===== src/rtl/rdma_scatter_pkg.sv =====
// Shared types and widths for the RDMA scatter sequencer.
// Default widths mirror the lynx platform types (vaddr, length, AXI data).
package rdma_scatter_pkg;

    localparam int LYNX_VADDR_BITS = 48;
    localparam int LYNX_LEN_BITS   = 28;
    localparam int LYNX_DATA_BITS  = 512;
    localparam int SCATTER_N_DEST  = 4;

    localparam logic [15:0] ERR_CNT_MAX = 16'hFFFF;

    typedef enum logic [1:0] {
        ST_IDLE   = 2'd0,
        ST_ISSUE  = 2'd1,
        ST_STREAM = 2'd2,
        ST_DRAIN  = 2'd3
    } scatter_state_t;

    // One local write descriptor as presented on the sq_* interface.
    typedef struct packed {
        logic [LYNX_VADDR_BITS-1:0] vaddr;
        logic [LYNX_LEN_BITS-1:0]   len;
        logic                       last;
    } sq_desc_t;

    // A request length is usable only if it is nonzero and splits into four
    // whole-beat chunks, i.e. the low align_bits bits are all zero.
    function automatic logic len_is_legal(input logic [LYNX_LEN_BITS-1:0] len,
                                          input int                       align_bits);
        logic [LYNX_LEN_BITS-1:0] mask;
        mask = (LYNX_LEN_BITS'(1) << align_bits) - LYNX_LEN_BITS'(1);
        return (len != '0) && ((len & mask) == '0);
    endfunction

endpackage


===== src/rtl/rdma_scatter_beat_cnt.sv =====
// Chunk beat counter: marks the last beat of each chunk and checks the
// upstream tlast against the only place it is allowed (end of chunk 4).
module rdma_scatter_beat_cnt
    import rdma_scatter_pkg::*;
#(
    parameter int LEN_BITS = LYNX_LEN_BITS
) (
    input  logic                aclk,
    input  logic                aresetn,
    input  logic                clear,
    input  logic                advance,
    input  logic [LEN_BITS-1:0] chunk_beats,
    input  logic                final_chunk,
    input  logic                s_tlast,
    output logic                chunk_tlast,
    output logic                tlast_err
);

    logic [LEN_BITS-1:0] beat_cnt;

    assign chunk_tlast = (beat_cnt == (chunk_beats - LEN_BITS'(1)));

    // Upstream tlast must coincide exactly with the final beat of the final chunk.
    assign tlast_err = advance && (s_tlast != (chunk_tlast && final_chunk));

    // Count forwarded beats within the current chunk; restart per descriptor.
    always_ff @(posedge aclk or negedge aresetn) begin
        if (!aresetn) begin
            beat_cnt <= '0;
        end else if (clear) begin
            beat_cnt <= '0;
        end else if (advance) begin
            beat_cnt <= chunk_tlast ? '0 : beat_cnt + LEN_BITS'(1);
        end
    end

endmodule


===== src/rtl/rdma_scatter_seq.sv =====
// RDMA scatter sequencer: splits one incoming RDMA write into four equal
// chunks, issuing a local write descriptor ahead of each chunk.
//
// state  | meaning
// IDLE   | waiting for a request; req_ready follows vaddr_valid
// ISSUE  | presenting descriptor for destination idx, payload stalled
// STREAM | forwarding the current chunk, tlast regenerated per chunk
// DRAIN  | illegal length: swallow input up to and including tlast
module rdma_scatter_seq
    import rdma_scatter_pkg::*;
#(
    parameter int VADDR_BITS = LYNX_VADDR_BITS,
    parameter int LEN_BITS   = LYNX_LEN_BITS,
    parameter int DATA_BITS  = LYNX_DATA_BITS,
    parameter int N_DEST     = SCATTER_N_DEST
) (
    input  logic                  aclk,
    input  logic                  aresetn,
    input  logic [VADDR_BITS-1:0] vaddr_1,
    input  logic [VADDR_BITS-1:0] vaddr_2,
    input  logic [VADDR_BITS-1:0] vaddr_3,
    input  logic [VADDR_BITS-1:0] vaddr_4,
    input  logic                  vaddr_valid,
    input  logic                  req_valid,
    output logic                  req_ready,
    input  logic [LEN_BITS-1:0]   req_len,
    output logic                  sq_valid,
    input  logic                  sq_ready,
    output logic [VADDR_BITS-1:0] sq_vaddr,
    output logic [LEN_BITS-1:0]   sq_len,
    output logic                  sq_last,
    input  logic [DATA_BITS-1:0]  s_axis_tdata,
    input  logic                  s_axis_tvalid,
    output logic                  s_axis_tready,
    input  logic                  s_axis_tlast,
    output logic [DATA_BITS-1:0]  m_axis_tdata,
    output logic                  m_axis_tvalid,
    input  logic                  m_axis_tready,
    output logic                  m_axis_tlast,
    output logic                  busy,
    output logic                  done,
    output logic [15:0]           err_cnt
);

    localparam int BEAT_BYTES = DATA_BITS / 8;
    // Four chunks of whole beats: chunk_beats = req_len >> (2 + log2(BEAT_BYTES)).
    localparam int ALIGN_BITS = $clog2(BEAT_BYTES) + 2;
    localparam logic [1:0] LAST_IDX = 2'(N_DEST - 1);

    scatter_state_t        state, state_nxt;
    logic [1:0]            idx;
    logic [VADDR_BITS-1:0] snap [N_DEST];
    logic [LEN_BITS-1:0]   chunk_len;
    logic [LEN_BITS-1:0]   chunk_beats;
    logic                  tlast_err_seen;

    logic     req_accept;
    logic     req_legal;
    logic     beat_adv;
    logic     beat_clear;
    logic     chunk_tlast;
    logic     chunk_done;
    logic     final_chunk;
    logic     tlast_err;
    logic     err_inc;
    sq_desc_t desc;

    assign req_legal   = len_is_legal(req_len, ALIGN_BITS);
    assign req_accept  = (state == ST_IDLE) && req_valid && vaddr_valid;
    assign beat_adv    = (state == ST_STREAM) && s_axis_tvalid && m_axis_tready;
    assign beat_clear  = (state == ST_ISSUE) && sq_ready;
    assign final_chunk = (idx == LAST_IDX);
    assign chunk_done  = beat_adv && chunk_tlast;

    // Only the first tlast mismatch of an operation is counted; later beats of
    // the same broken stream would otherwise inflate the counter.
    assign err_inc = (req_accept && !req_legal) || (tlast_err && !tlast_err_seen);

    rdma_scatter_beat_cnt #(
        .LEN_BITS (LEN_BITS)
    ) u_beat_cnt (
        .aclk        (aclk),
        .aresetn     (aresetn),
        .clear       (beat_clear),
        .advance     (beat_adv),
        .chunk_beats (chunk_beats),
        .final_chunk (final_chunk),
        .s_tlast     (s_axis_tlast),
        .chunk_tlast (chunk_tlast),
        .tlast_err   (tlast_err)
    );

    // Descriptor for the current destination, held stable by the registers behind it.
    always_comb begin
        desc       = '0;
        desc.vaddr = snap[idx];
        desc.len   = chunk_len;
        desc.last  = final_chunk;
    end

    assign sq_vaddr = desc.vaddr;
    assign sq_len   = desc.len;
    assign sq_last  = desc.last;
    assign busy     = (state != ST_IDLE);

    // State register.
    always_ff @(posedge aclk or negedge aresetn) begin
        if (!aresetn) begin
            state <= ST_IDLE;
        end else begin
            state <= state_nxt;
        end
    end

    // Snapshot the destinations at accept so host reprogramming cannot disturb a run.
    always_ff @(posedge aclk or negedge aresetn) begin
        if (!aresetn) begin
            for (int i = 0; i < N_DEST; i++) begin
                snap[i] <= '0;
            end
            chunk_len   <= '0;
            chunk_beats <= '0;
        end else if (req_accept) begin
            snap[0]     <= vaddr_1;
            snap[1]     <= vaddr_2;
            snap[2]     <= vaddr_3;
            snap[3]     <= vaddr_4;
            chunk_len   <= req_len >> 2;
            chunk_beats <= req_len >> ALIGN_BITS;
        end
    end

    // Destination index: restarts on accept, steps after each non-final chunk.
    always_ff @(posedge aclk or negedge aresetn) begin
        if (!aresetn) begin
            idx <= '0;
        end else if (req_accept) begin
            idx <= '0;
        end else if (chunk_done && !final_chunk) begin
            idx <= idx + 2'd1;
        end
    end

    // Saturating error counter plus per-operation tlast error latch.
    always_ff @(posedge aclk or negedge aresetn) begin
        if (!aresetn) begin
            err_cnt        <= '0;
            tlast_err_seen <= 1'b0;
        end else begin
            if (req_accept) begin
                tlast_err_seen <= 1'b0;
            end else if (tlast_err) begin
                tlast_err_seen <= 1'b1;
            end
            if (err_inc && (err_cnt != ERR_CNT_MAX)) begin
                err_cnt <= err_cnt + 16'd1;
            end
        end
    end

    // Next-state and handshake outputs; payload is a pure pass-through in STREAM.
    always_comb begin
        state_nxt     = state;
        req_ready     = 1'b0;
        sq_valid      = 1'b0;
        s_axis_tready = 1'b0;
        m_axis_tvalid = 1'b0;
        m_axis_tlast  = 1'b0;
        m_axis_tdata  = '0;
        done          = 1'b0;

        case (state)
            ST_IDLE: begin
                req_ready = vaddr_valid;
                if (req_accept) begin
                    state_nxt = req_legal ? ST_ISSUE : ST_DRAIN;
                end
            end
            ST_ISSUE: begin
                sq_valid = 1'b1;
                if (sq_ready) begin
                    state_nxt = ST_STREAM;
                end
            end
            ST_STREAM: begin
                m_axis_tvalid = s_axis_tvalid;
                s_axis_tready = m_axis_tready;
                m_axis_tdata  = s_axis_tdata;
                m_axis_tlast  = chunk_tlast;
                if (chunk_done) begin
                    if (final_chunk) begin
                        done      = 1'b1;
                        state_nxt = ST_IDLE;
                    end else begin
                        state_nxt = ST_ISSUE;
                    end
                end
            end
            ST_DRAIN: begin
                s_axis_tready = 1'b1;
                if (s_axis_tvalid && s_axis_tlast) begin
                    state_nxt = ST_IDLE;
                end
            end
            default: begin
                state_nxt = ST_IDLE;
            end
        endcase
    end

endmodule


===== config.mk =====
export PLATFORM = asap7
export DESIGN_NAME = rdma_scatter_seq
export DESIGN_NICKNAME = d
export VERILOG_FILES = /design/src/rtl/rdma_scatter_pkg.sv /design/src/rtl/rdma_scatter_beat_cnt.sv /design/src/rtl/rdma_scatter_seq.sv
export SDC_FILE = /design/constraint.sdc
export NUM_CORES = 1
export LEC_CHECK = 0
export BUFFER_PORTS_ARGS = -buffer_cell BUFx2_ASAP7_75t_R
export CORE_AREA = 1 1 44.7 44.9
export CORNER = TC
export CTS_BUF_LIST = BUFx4_ASAP7_75t_R BUFx8_ASAP7_75t_R
export DETAILED_ROUTE_END_ITERATION = 16
export DIE_AREA = 0 0 45.7 45.9
export PLACE_DENSITY = 0.38
export RECOVER_POWER = 25
export SYNTH_ARGS = -nofsm -noshare
export SYNTH_HDL_FRONTEND = slang
export SYNTH_SLANG_ARGS = --single-unit

===== constraint.sdc =====
# times in ps, capacitances in fF
create_clock -name aclk -period 620 [get_ports aclk]
set_clock_uncertainty 5 [all_clocks]
set_input_delay 31 -clock aclk [delete_from_list [all_inputs] [get_ports aclk]]
set_output_delay 31 -clock aclk [all_outputs]
set_load 2 [all_outputs]

==> results of run 1 <==
per-layer routing:
metal,track usage [%],vias to the layer above,share of wire [%]
M7,0,-,0.025
M6,0.377,12,0.31
M5,13.4,34,17
M4,10.6,969,16
M3,20.5,2471,37
M2,22.0,17521,30
M1,-,11291,-
final timing paths:
kind | depth (start not counted) | endpoint | from | slack, ps
max | 8 | m_axis_tlast | sq_len[8]$_DFFE_PN0P_ | 55
max reg2reg | 9 | err_cnt[2]$_DFFE_PN0P_ | sq_len[8]$_DFFE_PN0P_ | 104
min reg2reg | 1 | err_cnt[15]$_DFFE_PN0P_ | err_cnt[15]$_DFFE_PN0P_ | 55
min in group asynchronous | 5 | snap[188]$_DFFE_PN0P_ | aresetn | 35
min | 5 | snap[190]$_DFFE_PN0P_ | vaddr_1[46] | 6
max in group asynchronous | 6 | snap[158]$_DFFE_PN0P_ | aresetn | 357
worst register-to-register path, stage by stage, from the launching register on:
cell         delay (ps)
DFFASRHQNx1          81
AND5x2               63
AND3x1               67
XNOR2x2              56
INVx1                11
AND5x1               43
AND4x2               46
OA31x2               56
AND3x1               43
XNOR2x2              27
repair_timing:
item                      4_1_cts  5_1_grt
hold endpoints to repair      313       20
hold buffers                  592        4
setup buffers                   0        0
flip-flops by register name (all words and copies together) (netlist names):
register             flops
tlast_err_seen           1
u_beat_cnt.beat_cnt     28
sq_len                  26
snap                   192
state                    2
idx                      2
err_cnt                 16
per-stage QoR:
stage	total power, mW	area [um2]	hold slack, ps	instances	utilization (%)
6_report	4.58	431	6.31	4657	22.6
4_1_cts	4.60	430	0.0744	4649	22.5
3_5_place_dp	3.92	376	39.2	3991	19.7
5_1_grt	4.78	431	0.225	4657	22.6
2_1_floorplan	2.86	279	4.84	2429	-
3_3_place_gp	3.93	376	42.4	3991	19.7
report_power, final:
part           internal [mW]  total [mW]  leakage (nW)  switching [mW]
Combinational           1.39        3.04           275            1.65
Clock                  0.300       0.513          13.7           0.213
Sequential             0.831        1.02          45.4           0.193
Total                   2.52        4.58           334            2.06
logic make-up after synthesis:
family / Yosys count
AOI/OAI and AO/OA: 423
xor gates and xnor gates: 60
buffers and inverters: 385
DFF: 267
other: 2
and+or+nand+nor: 1025
cell usage in the layout (no fill, tap or decap), types with 3 or more instances in the layout:
cell,Yosys,final
AND2x2,24,24
AND3x1,674,674
AND4x1,17,17
AND5x1,8,8
AO21x1,322,322
AOI21x1,11,11
BUFx10,0,4
BUFx2,215,1948
BUFx24,0,3
BUFx3,3,12
BUFx4,0,8
BUFx6f,3,10
BUFx8,0,50
DFFASRHQNx1,267,267
INVx1,164,162
INVx2,0,5
NAND2x1,69,69
NAND3x1,5,5
NOR2x1,158,158
OA211x2,52,52
OA21x2,15,15
OA31x2,4,4
OAI21x1,10,10
OR2x2,11,11
OR3x1,25,25
OR4x1,17,17
OR5x1,8,8
TIEHIx1,1,267
XNOR2x1,8,8
XNOR2x2,32,32
XOR2x2,20,20
area by class of cell:
type	count	share of cell area, %
multi-input combinational	1508	32.9
clock inverter	8	0.250
tap	406	2.74
inverter	164	1.68
tie	269	2.73
timing repair buffer	1977	34.0
clock buffer	58	2.22
sequential	267	23.5
==> summary.md, run 1 <==
| Metric | Value |
|---|---|
| Sequential area share after synthesis | 37.9% |
| Most frequent cell after synthesis | AND3x1 |
| CTS tree | done |
| Leading area contributor after synthesis | DFFASRHQNx1 |
| Longest Clk Path Bufs | 3 |
| RSZ-0062 raised after global routing | no |
| Post-synthesis register bit count | 267 |
| Commonest cells in the synthesized netlist | AND3x1 (674), AO21x1 (322), DFFASRHQNx1 (267), BUFx2 (215), INVx1 (164) |
| Worst setup SP type | register |
| Register area | 101 um2 |
| Crit path DAT | 529 ps |
| Total CTS buffers | 37 |
| Area of the multi-input gates | 142 um2 |
| Pins over their slew limit | 146 |
| Pin count of the biggest net entering global routing | 143 |
| Slowest-stage cell, CP | DFFASRHQNx1 |
| M2 WL | 7.25 mm |
| Critical Setup Path Class | reg2out |
| PortBufs | 1,349 |
| Final WL | 23.9 mm |
| GPL Wtd Cong | 0.906 |
| Fin nets | 4,964 |
| Via-to-Cell Ratio | 6.94 |
| Final setup viols | 0 |
| Area fraction of the dominant cell type after synthesis | 37.9% |
| Clock Latency Late Sink | 87 ps |
| DP HPWL | 20.8 mm |
| Peak Freq | 1770 MHz |
| Final ANT Viol Nets | 0 |
| Die width | 45.7 um |
| Initial Utilization | 14.0% |
| Synth-to-Final Area Change | 61.6% |
| Slew headroom | -14.1% |
| Worst EP required | 584 ps |
| Largest family of logic cells by synthesized area | simple AND/OR/NAND/NOR gates |
| Lkg Pwr | 334 nW |
| Bufs and invs on worst path | 1 |
| Vias in the first global route | 29,004 |
| First-pass DRT Iterations | 4 |
| Max_cap viols | 0 |
| Die height | 45.9 um |
| Yosys warnings | 1 |
| GRT Util Overall | 13.1% |
| Worst min-delay path class | in2reg |
| Layout fillers | 9,310 |
| H-tree Lvls | 2 |
| Total gr overflow | 0 |
| Cells after Synth | 2,162 |
| Final hold vios | 0 |
| Pwr/cell area | 10,600 nW/um2 |
| Final setup TNS | 0 ps |
| Worst-path clk slew | 15 ps |
| Adder-Cell Fraction of Synth Area | 0% |
| Synthesized area | 267 um2 |
| WL per Instance | 5.14 um |
| Synth top area cells | DFFASRHQNx1 (38%), AND3x1 (22%), AO21x1 (11%), BUFx2 (5.9%), NOR2x1 (5.2%) |
| Complex-gate fraction of the synthesized area | 15.2% |
| Outcome | finished with violations |
| Mean Syn Cell Area | 0.123 um2 |
| Post-synthesis xor/xnor area fraction | 3.65% |
| Failing checks | slew limit |
| Simple logic cell fraction of the synthesized area | 34.3% |
| Worst slack, placed | 111 ps |
| N_diodes | 0 |
| Num rows | 162 |
| M4 wire length | 3.71 mm |
| Top FF cell, synth | DFFASRHQNx1 |
| Routed vias | 32,298 |
| Fin crit share | 91.2% |
| Clock tree sinks | 267 |
| Die area | 2100 um2 |
| Worst setup margin | 54.9 ps |
| M3 wire length | 8.77 mm |
| Top Family by Delay on Critical Path | simple AND/OR/NAND/NOR gates |
| CP endpoint kind | output pin |
| Peak supply drop | 4.73 mV |
| CTS root buf | BUFx8 |
| I/O pins | 1,352 |
| Crit path largest cell delay | 81 ps |
| Crit-path cells | AND5x2, AND3x1, AND3x1, OA21x2, AND5x1, AND4x1, AND3x1, BUFx2 |
| Distinct cell type count after synthesis | 38 |
| Synth async-reset ratio | 100% |
| Fraction of layout cells with a size suffix above 1 | 52.1% |
| Final Critical Period | 565 ps |
| Area of the core | 1910 um2 |
| DRC | 0 |
| Most common cell on crit path | AND3x1 |
| DR iter-0 viols | 727 |
| CP Max Fanout | 9 |
| First-pass GRT wire length | 29.6 mm |
| Least-Margin Pin Slew | 365 ps |
Note: power is estimated with default switching activity, not from simulation.
==> run 2: changes to the inputs <==
--- a/config.mk
+++ b/config.mk
@@ -6,11 +6,11 @@
 export NUM_CORES = 1
 export LEC_CHECK = 0
 export BUFFER_PORTS_ARGS = -buffer_cell BUFx2_ASAP7_75t_R
-export CORE_AREA = 1 1 44.7 44.9
+export CORE_AREA = 1.2 1.2 44.9 45.1
 export CORNER = TC
 export CTS_BUF_LIST = BUFx4_ASAP7_75t_R BUFx8_ASAP7_75t_R
 export DETAILED_ROUTE_END_ITERATION = 16
-export DIE_AREA = 0 0 45.7 45.9
+export DIE_AREA = 0 0 46.1 46.3
 export PLACE_DENSITY = 0.38
 export RECOVER_POWER = 25
 export SYNTH_ARGS = -nofsm -noshare
==> run 2 against run 1 <==
Compared with the run above: the run still ends with slew limit unresolved; power shrank 1.9%; critical path depth fell by 4; count of clock-buffer cells in the layout decreased by 7; critical path type unchanged; critical endpoint is now m_axis_tdata[38].
==> summary.md, run 2 (synthesized netlist as in run 1, its figures left out) <==
| Metric | Value |
|---|---|
| M4 wire length | 3.67 mm |
| Die area | 2130 um2 |
| Worst-path clk slew | 16 ps |
| PortBufs | 1,349 |
| Switch Pwr | 2.03 mW |
| Pins over their slew limit | 307 |
| Placed cells | 3,991 |
| Register bank with the most flops | snap |
| Worst min-delay path class | in2reg |
| Crit-path cells | BUFx6f, BUFx10, AND3x1, BUFx2 |
| GPL Wtd Cong | 0.850 |
| Slowest-stage cell, CP | BUFx10 |
| Longest Clk Path Bufs | 3 |
| Num rows | 162 |
| Slew headroom | -15.6% |
| Internal power | 2.47 mW |
| DP HPWL | 20.4 mm |
| Synth-to-Final Area Change | 59.6% |
| M2 WL | 6.84 mm |
| Reg2reg start | sq_len[8]$_DFFE_PN0P_ |
| WL per Instance | 5.10 um |
| Fin nets | 4,929 |
| DRC | 0 |
| Final setup TNS | 0 ps |
| Routed vias | 32,377 |
| Via-to-Cell Ratio | 7.02 |
| Total CTS buffers | 36 |
| Max_cap viols | 0 |
| Failing checks | slew limit |
| Worst setup SP type | register |
| Final hold vios | 0 |
| Commonest cells after routing, fill and taps aside | BUFx2 (1,915), AND3x1 (674), AO21x1 (322) |
| Crit path largest cell delay | 79 ps |
| Clock Latency Late Sink | 85 ps |
| CTS root buf | BUFx8 |
| Die width | 46.1 um |
| GRT Util Overall | 12.6% |
| Max reg flops | 192 |
| CP endpoint kind | output pin |
| Clock Power Share | 10.1% |
| Final Critical Period | 560 ps |
| R2r worst-path depth | 8 |
| N_diodes | 0 |
| Layout fillers | 9,189 |
| Hold path startpoint | vaddr_4[0] |
| Hold Path Depth | 5 |
| Top Family by Delay on Critical Path | buffers and inverters |
| H-tree Lvls | 2 |
| CTS tree | done |
| DR iter-0 viols | 833 |
| Peak Freq | 1780 MHz |
| Logic pwr share | 67.1% |
| Least-Margin Pin Slew | 370 ps |
| Hold endpoint | snap[0]$_DFFE_PN0P_ |
| First-pass DRT Iterations | 4 |
| Fraction of layout cells with a size suffix above 1 | 51.6% |
| RSZ-0062 raised after global routing | no |
| Non-Filler Instances | 4,615 |
| Bufs and invs on worst path | 3 |
| Area of the core | 1910 um2 |
| Initial Utilization | 14.0% |
| CP Max Fanout | 170 |
| Lkg Pwr | 326 nW |
| Total gr overflow | 0 |
| Vias in the first global route | 29,174 |
| Final setup viols | 0 |
| Sw Ratio | 45.1% |
| M3 wire length | 8.48 mm |
| Clock tree sinks | 267 |
| Sequential share of power | 22.8% |
| Commonest non-fill, non-tap cell in the layout | BUFx2 |
| Critical Setup Path Class | reg2out |
| Outcome | finished with violations |
| I/O pins | 1,352 |
| First-pass GRT wire length | 29.0 mm |
| Final ANT Viol Nets | 0 |
| Peak supply drop | 4.61 mV |
| Die height | 46.3 um |
| Reg2Reg Setup Slack | 111 ps |
| Crit path DAT | 524 ps |
| Worst R2R End | u_beat_cnt.beat_cnt[23]$_DFFE_PN0P_ |
| Pin count of the biggest net entering global routing | 171 |
| Fin crit share | 90.4% |
| Worst EP required | 584 ps |
| Pwr/cell area | 10,600 nW/um2 |
| Final WL | 23.5 mm |
-- run 2: how the worst max path moves through the flow --
stage	from	to	slack [ps]	depth (start not counted)
2_1_floorplan	sq_len[8]$_DFFE_PN0P_	err_cnt[10]$_DFFE_PN0P_	164	11
3_3_place_gp	sq_len[8]$_DFFE_PN0P_	u_beat_cnt.beat_cnt[23]$_DFFE_PN0P_	111	8
3_5_place_dp	sq_len[8]$_DFFE_PN0P_	u_beat_cnt.beat_cnt[23]$_DFFE_PN0P_	105	8
4_1_cts	sq_len[8]$_DFFE_PN0P_	m_axis_tlast	46	8
5_1_grt	state[0]$_DFFE_PN0P_	m_axis_tdata[32]	24	4
6_report	state[0]$_DFFE_PN0P_	m_axis_tdata[38]	60	4
-- run 2: timing repair --
action / 4_1_cts / 5_1_grt
hold buffers: 561 / 3
setup buffers: 0 / 0
setup endpoints to repair: 0 / 0
hold endpoints to repair: 293 / 3
-- run 2: worst register-to-register path, stage delays in order (launching register included) --
cell,delay (ps)
DFFASRHQNx1,80
AND5x2,62
AND3x1,63
AND3x1,38
OA21x2,22
AND5x1,42
AND4x1,57
AOI21x1,65
OA211x2,69
-- run 2: area by class of cell --
cell class,count,area (um2),area share [%]
inverter,164,7.22,1.69
tap,406,11.8,2.78
multi-input combinational,1508,142,33.4
sequential,267,101,23.8
clock inverter,7,0.467,0.110
clock buffer,51,8.19,1.92
tie,269,11.8,2.76
timing repair buffer,1943,143,33.6
-- run 2: through the flow --
step / total power, mW / util, % / cell area [um2] / worst slack, ps / hold WS, ps
finish: 4.49 / 22.3 / 426 / 59.6 / 7.75
global route: 4.68 / 22.3 / 426 / 24.2 / 0.00525
CTS: 4.50 / 22.3 / 426 / 46.0 / 0.00453
detailed placement: 3.88 / 19.7 / 376 / 105 / 45.2
global placement: 3.89 / 19.7 / 376 / 111 / 46.6
floorplan: 2.86 / - / 279 / 164 / 4.84
-- run 2: power groups by stage --
| stage | clock network, mW | logic (mW) | registers [mW] |
|---|---|---|---|
| 6_report | 0.455 | 3.01 | 1.03 |
| 5_1_grt | 0.485 | 3.15 | 1.04 |
| 4_1_cts | 0.468 | 3.00 | 1.03 |
| 3_5_place_dp | 0 | 2.84 | 1.04 |
| 3_3_place_gp | 0 | 2.85 | 1.03 |
| 2_1_floorplan | 0 | 1.86 | 1.00 |
-- run 2: routing by layer --
metal / GRT usage [%] / up-vias / part of all wire (%)
M7: 0 / - / 0.0042
M6: 0.241 / 14 / 0.23
M5: 14.1 / 46 / 19
M4: 9.41 / 998 / 16
M3: 19.5 / 2759 / 36
M2: 20.7 / 17342 / 29
M1: - / 11218 / -
==> run 3: changes to the inputs <==
--- a/config.mk
+++ b/config.mk
@@ -11,8 +11,9 @@
 export CTS_BUF_LIST = BUFx4_ASAP7_75t_R BUFx8_ASAP7_75t_R
 export DETAILED_ROUTE_END_ITERATION = 16
 export DIE_AREA = 0 0 46.1 46.3
-export PLACE_DENSITY = 0.38
+export PLACE_DENSITY = 0.4
 export RECOVER_POWER = 25
+export SLEW_MARGIN = 10
 export SYNTH_ARGS = -nofsm -noshare
 export SYNTH_HDL_FRONTEND = slang
 export SYNTH_SLANG_ARGS = --single-unit
==> run 3 against run 2 <==
Compared with the run above: the run still ends with slew limit unresolved; die area unchanged; power up 2.9%; flip-flop and latch count unchanged; hold slack better by 2.0 ps; combinational power up 3%; critical path depth up 4; final cell count up 3.1%; design area up 3.3%; fmax down 0.77%; worst setup slack worse by 4.4 ps; via count up 2.8%; count of clock-buffer cells in the layout up 8; highest routed layer unchanged.
==> summary.md, run 3 (synthesized netlist as in run 1, its figures left out) <==
| Metric | Value |
|---|---|
| I/O pins | 1,352 |
| M3 wire length | 9.15 mm |
| Top Layer Used | M7 |
| Total CTS buffers | 41 |
| Fin crit share | 91.1% |
| Clock Latency Late Sink | 90 ps |
| Worst-path clk slew | 14 ps |
| Fin nets | 5,065 |
| GPL Wtd Cong | 0.907 |
| H-tree Lvls | 2 |
| DP HPWL | 21.1 mm |
| Failing checks | slew limit |
| Die height | 46.3 um |
| Area of the core | 1910 um2 |
| Max_cap viols | 0 |
| Die width | 46.1 um |
| Routed vias | 33,276 |
| Reg2Reg Setup Slack | 105 ps |
| Finished Core Util | 23.0% |
| Crit. path cell count | 8 |
| Register bank with the most flops | snap |
| Total gr overflow | 0 |
| Hold Path Depth | 5 |
| CTS root buf | BUFx8 |
| Worst setup margin | 55.2 ps |
| Longest Clk Path Bufs | 3 |
| Peak Freq | 1770 MHz |
| M4 wire length | 3.72 mm |
| Internal power | 2.56 mW |
| Worst min-delay path class | in2reg |
| Final setup TNS | 0 ps |
| Worst EP required | 584 ps |
| Pin count of the biggest net entering global routing | 146 |
| Final hold vios | 0 |
| Reg2reg start | sq_len[8]$_DFFE_PN0P_ |
| Final ANT Viol Nets | 0 |
| WL per Instance | 5.10 um |
| Sw Ratio | 44.7% |
| Logic pwr share | 66.8% |
| R2r worst-path depth | 9 |
| N_diodes | 0 |
| Final Critical Period | 565 ps |
| Via-to-Cell Ratio | 7.00 |
| PortBufs | 1,349 |
| Slew headroom | -35.4% |
| RSZ-0062 raised after global routing | no |
| Layout fillers | 9,081 |
| Bufs and invs on worst path | 1 |
| Worst setup SP type | register |
| Pwr/cell area | 10,500 nW/um2 |
| First-pass GRT wire length | 29.8 mm |
| Sequential share of power | 22.3% |
| CP Max Fanout | 9 |
| Least-Margin Pin Slew | 433 ps |
| Clock Power Share | 10.9% |
| First-pass DRT Iterations | 4 |
| Outcome | finished with violations |
| Initial Utilization | 14.0% |
| Die area | 2130 um2 |
| Fraction of layout cells with a size suffix above 1 | 53.1% |
| CTS tree | done |
| Synth-to-Final Area Change | 64.8% |
| Final WL | 24.3 mm |
| Num rows | 162 |
| Final setup viols | 0 |
| Commonest cells after routing, fill and taps aside | BUFx2 (2,039), AND3x1 (674), AO21x1 (322) |
| Critical Setup Path Class | reg2out |
| DRC | 0 |
| Pins over their slew limit | 149 |
| Max reg flops | 192 |
| GRT Util Overall | 13.0% |
| Switch Pwr | 2.07 mW |
| Final Power | 4.63 mW |
| DR iter-0 viols | 706 |
| Commonest non-fill, non-tap cell in the layout | BUFx2 |
| Most common cell on crit path | AND3x1 |
| Worst slack, placed | 109 ps |
| CP endpoint kind | output pin |
| Crit-path cells | AND5x2, AND3x1, AND3x1, OA21x2, AND5x1, AND4x1, AND3x1, BUFx2 |
| Vias in the first global route | 29,688 |
| Hold path startpoint | req_len[18] |
| Lkg Pwr | 348 nW |
| Slowest-stage cell, CP | DFFASRHQNx1 |
| Top Family by Delay on Critical Path | simple AND/OR/NAND/NOR gates |
| Placed cells | 3,994 |
| Crit path largest cell delay | 82 ps |
| Non-Filler Instances | 4,756 |
| Peak supply drop | 5.24 mV |
| M2 WL | 6.77 mm |
| Crit path DAT | 529 ps |
| Clock tree sinks | 267 |
| Crit path launch | sq_len[8]$_DFFE_PN0P_ |
-- run 3: cell types whose count changed in the layout (fill, tap and decap cells not counted) --
cell	before	now
BUFx2	1915	2039
BUFx24	1	9
BUFx8	41	46
BUFx4	10	13
INVx2	3	5
INVx3	4	2
BUFx10	3	4
BUFx3	16	15
BUFx6f	8	7
INVx4	1	2
INVx5	0	1
-- run 3: final cells by class --
class	count	area [um2]	area share (%)
timing repair buffer	2074	156	35.4
multi-input combinational	1508	142	32.3
sequential	267	101	23.0
tap	406	11.8	2.69
tie	269	11.8	2.67
clock buffer	59	9.37	2.13
inverter	164	7.22	1.64
clock inverter	9	0.627	0.143
-- run 3: timing repair --
item                                   CTS  global route
setup buffers                            0             0
setup endpoints to repair                0             0
hold buffers                           687             0
endpoints found under the hold margin  289             0
-- run 3: worst min-delay path: cells and delay by family --
kind / cells / cell delay (ps)
and+or+nand+nor: 1 / 14
AOI/OAI and AO/OA: 1 / 17
buffers and inverters: 3 / 52
-- run 3: worst paths after layout --
kind | end
max | m_axis_tlast
min | sq_len[16]$_DFFE_PN0P_
max reg2reg | err_cnt[2]$_DFFE_PN0P_
min reg2reg | err_cnt[15]$_DFFE_PN0P_
max in group asynchronous | snap[55]$_DFFE_PN0P_
min in group asynchronous | snap[96]$_DFFE_PN0P_
-- run 3: metal layers --
| metal | track usage [%] | vias to the layer above |
|---|---|---|
| M5 | 14.1 | 46 |
| M2 | 20.8 | 17930 |
| M7 | 0.550 | - |
| M1 | - | 11491 |
| M6 | 0.293 | 22 |
| M4 | 9.40 | 1012 |
| M3 | 21.0 | 2775 |
-- run 3: per-stage QoR --
step / hold WS [ps] / area [um2]
2_1_floorplan: 4.84 / 279
3_3_place_gp: 40.2 / 376
3_5_place_dp: 40.3 / 377
4_1_cts: 0.0256 / 438
5_1_grt: 0.346 / 440
6_report: 9.76 / 440
-- run 3: power by group through the flow --
stage               Sequential (mW)  Clock, mW  Combinational (mW)
floorplan                      1.00          0                1.86
global placement               1.04          0                2.90
detailed placement             1.04          0                2.90
CTS                            1.03      0.517                3.07
global route                   1.05      0.537                3.23
finish                         1.03      0.506                3.09
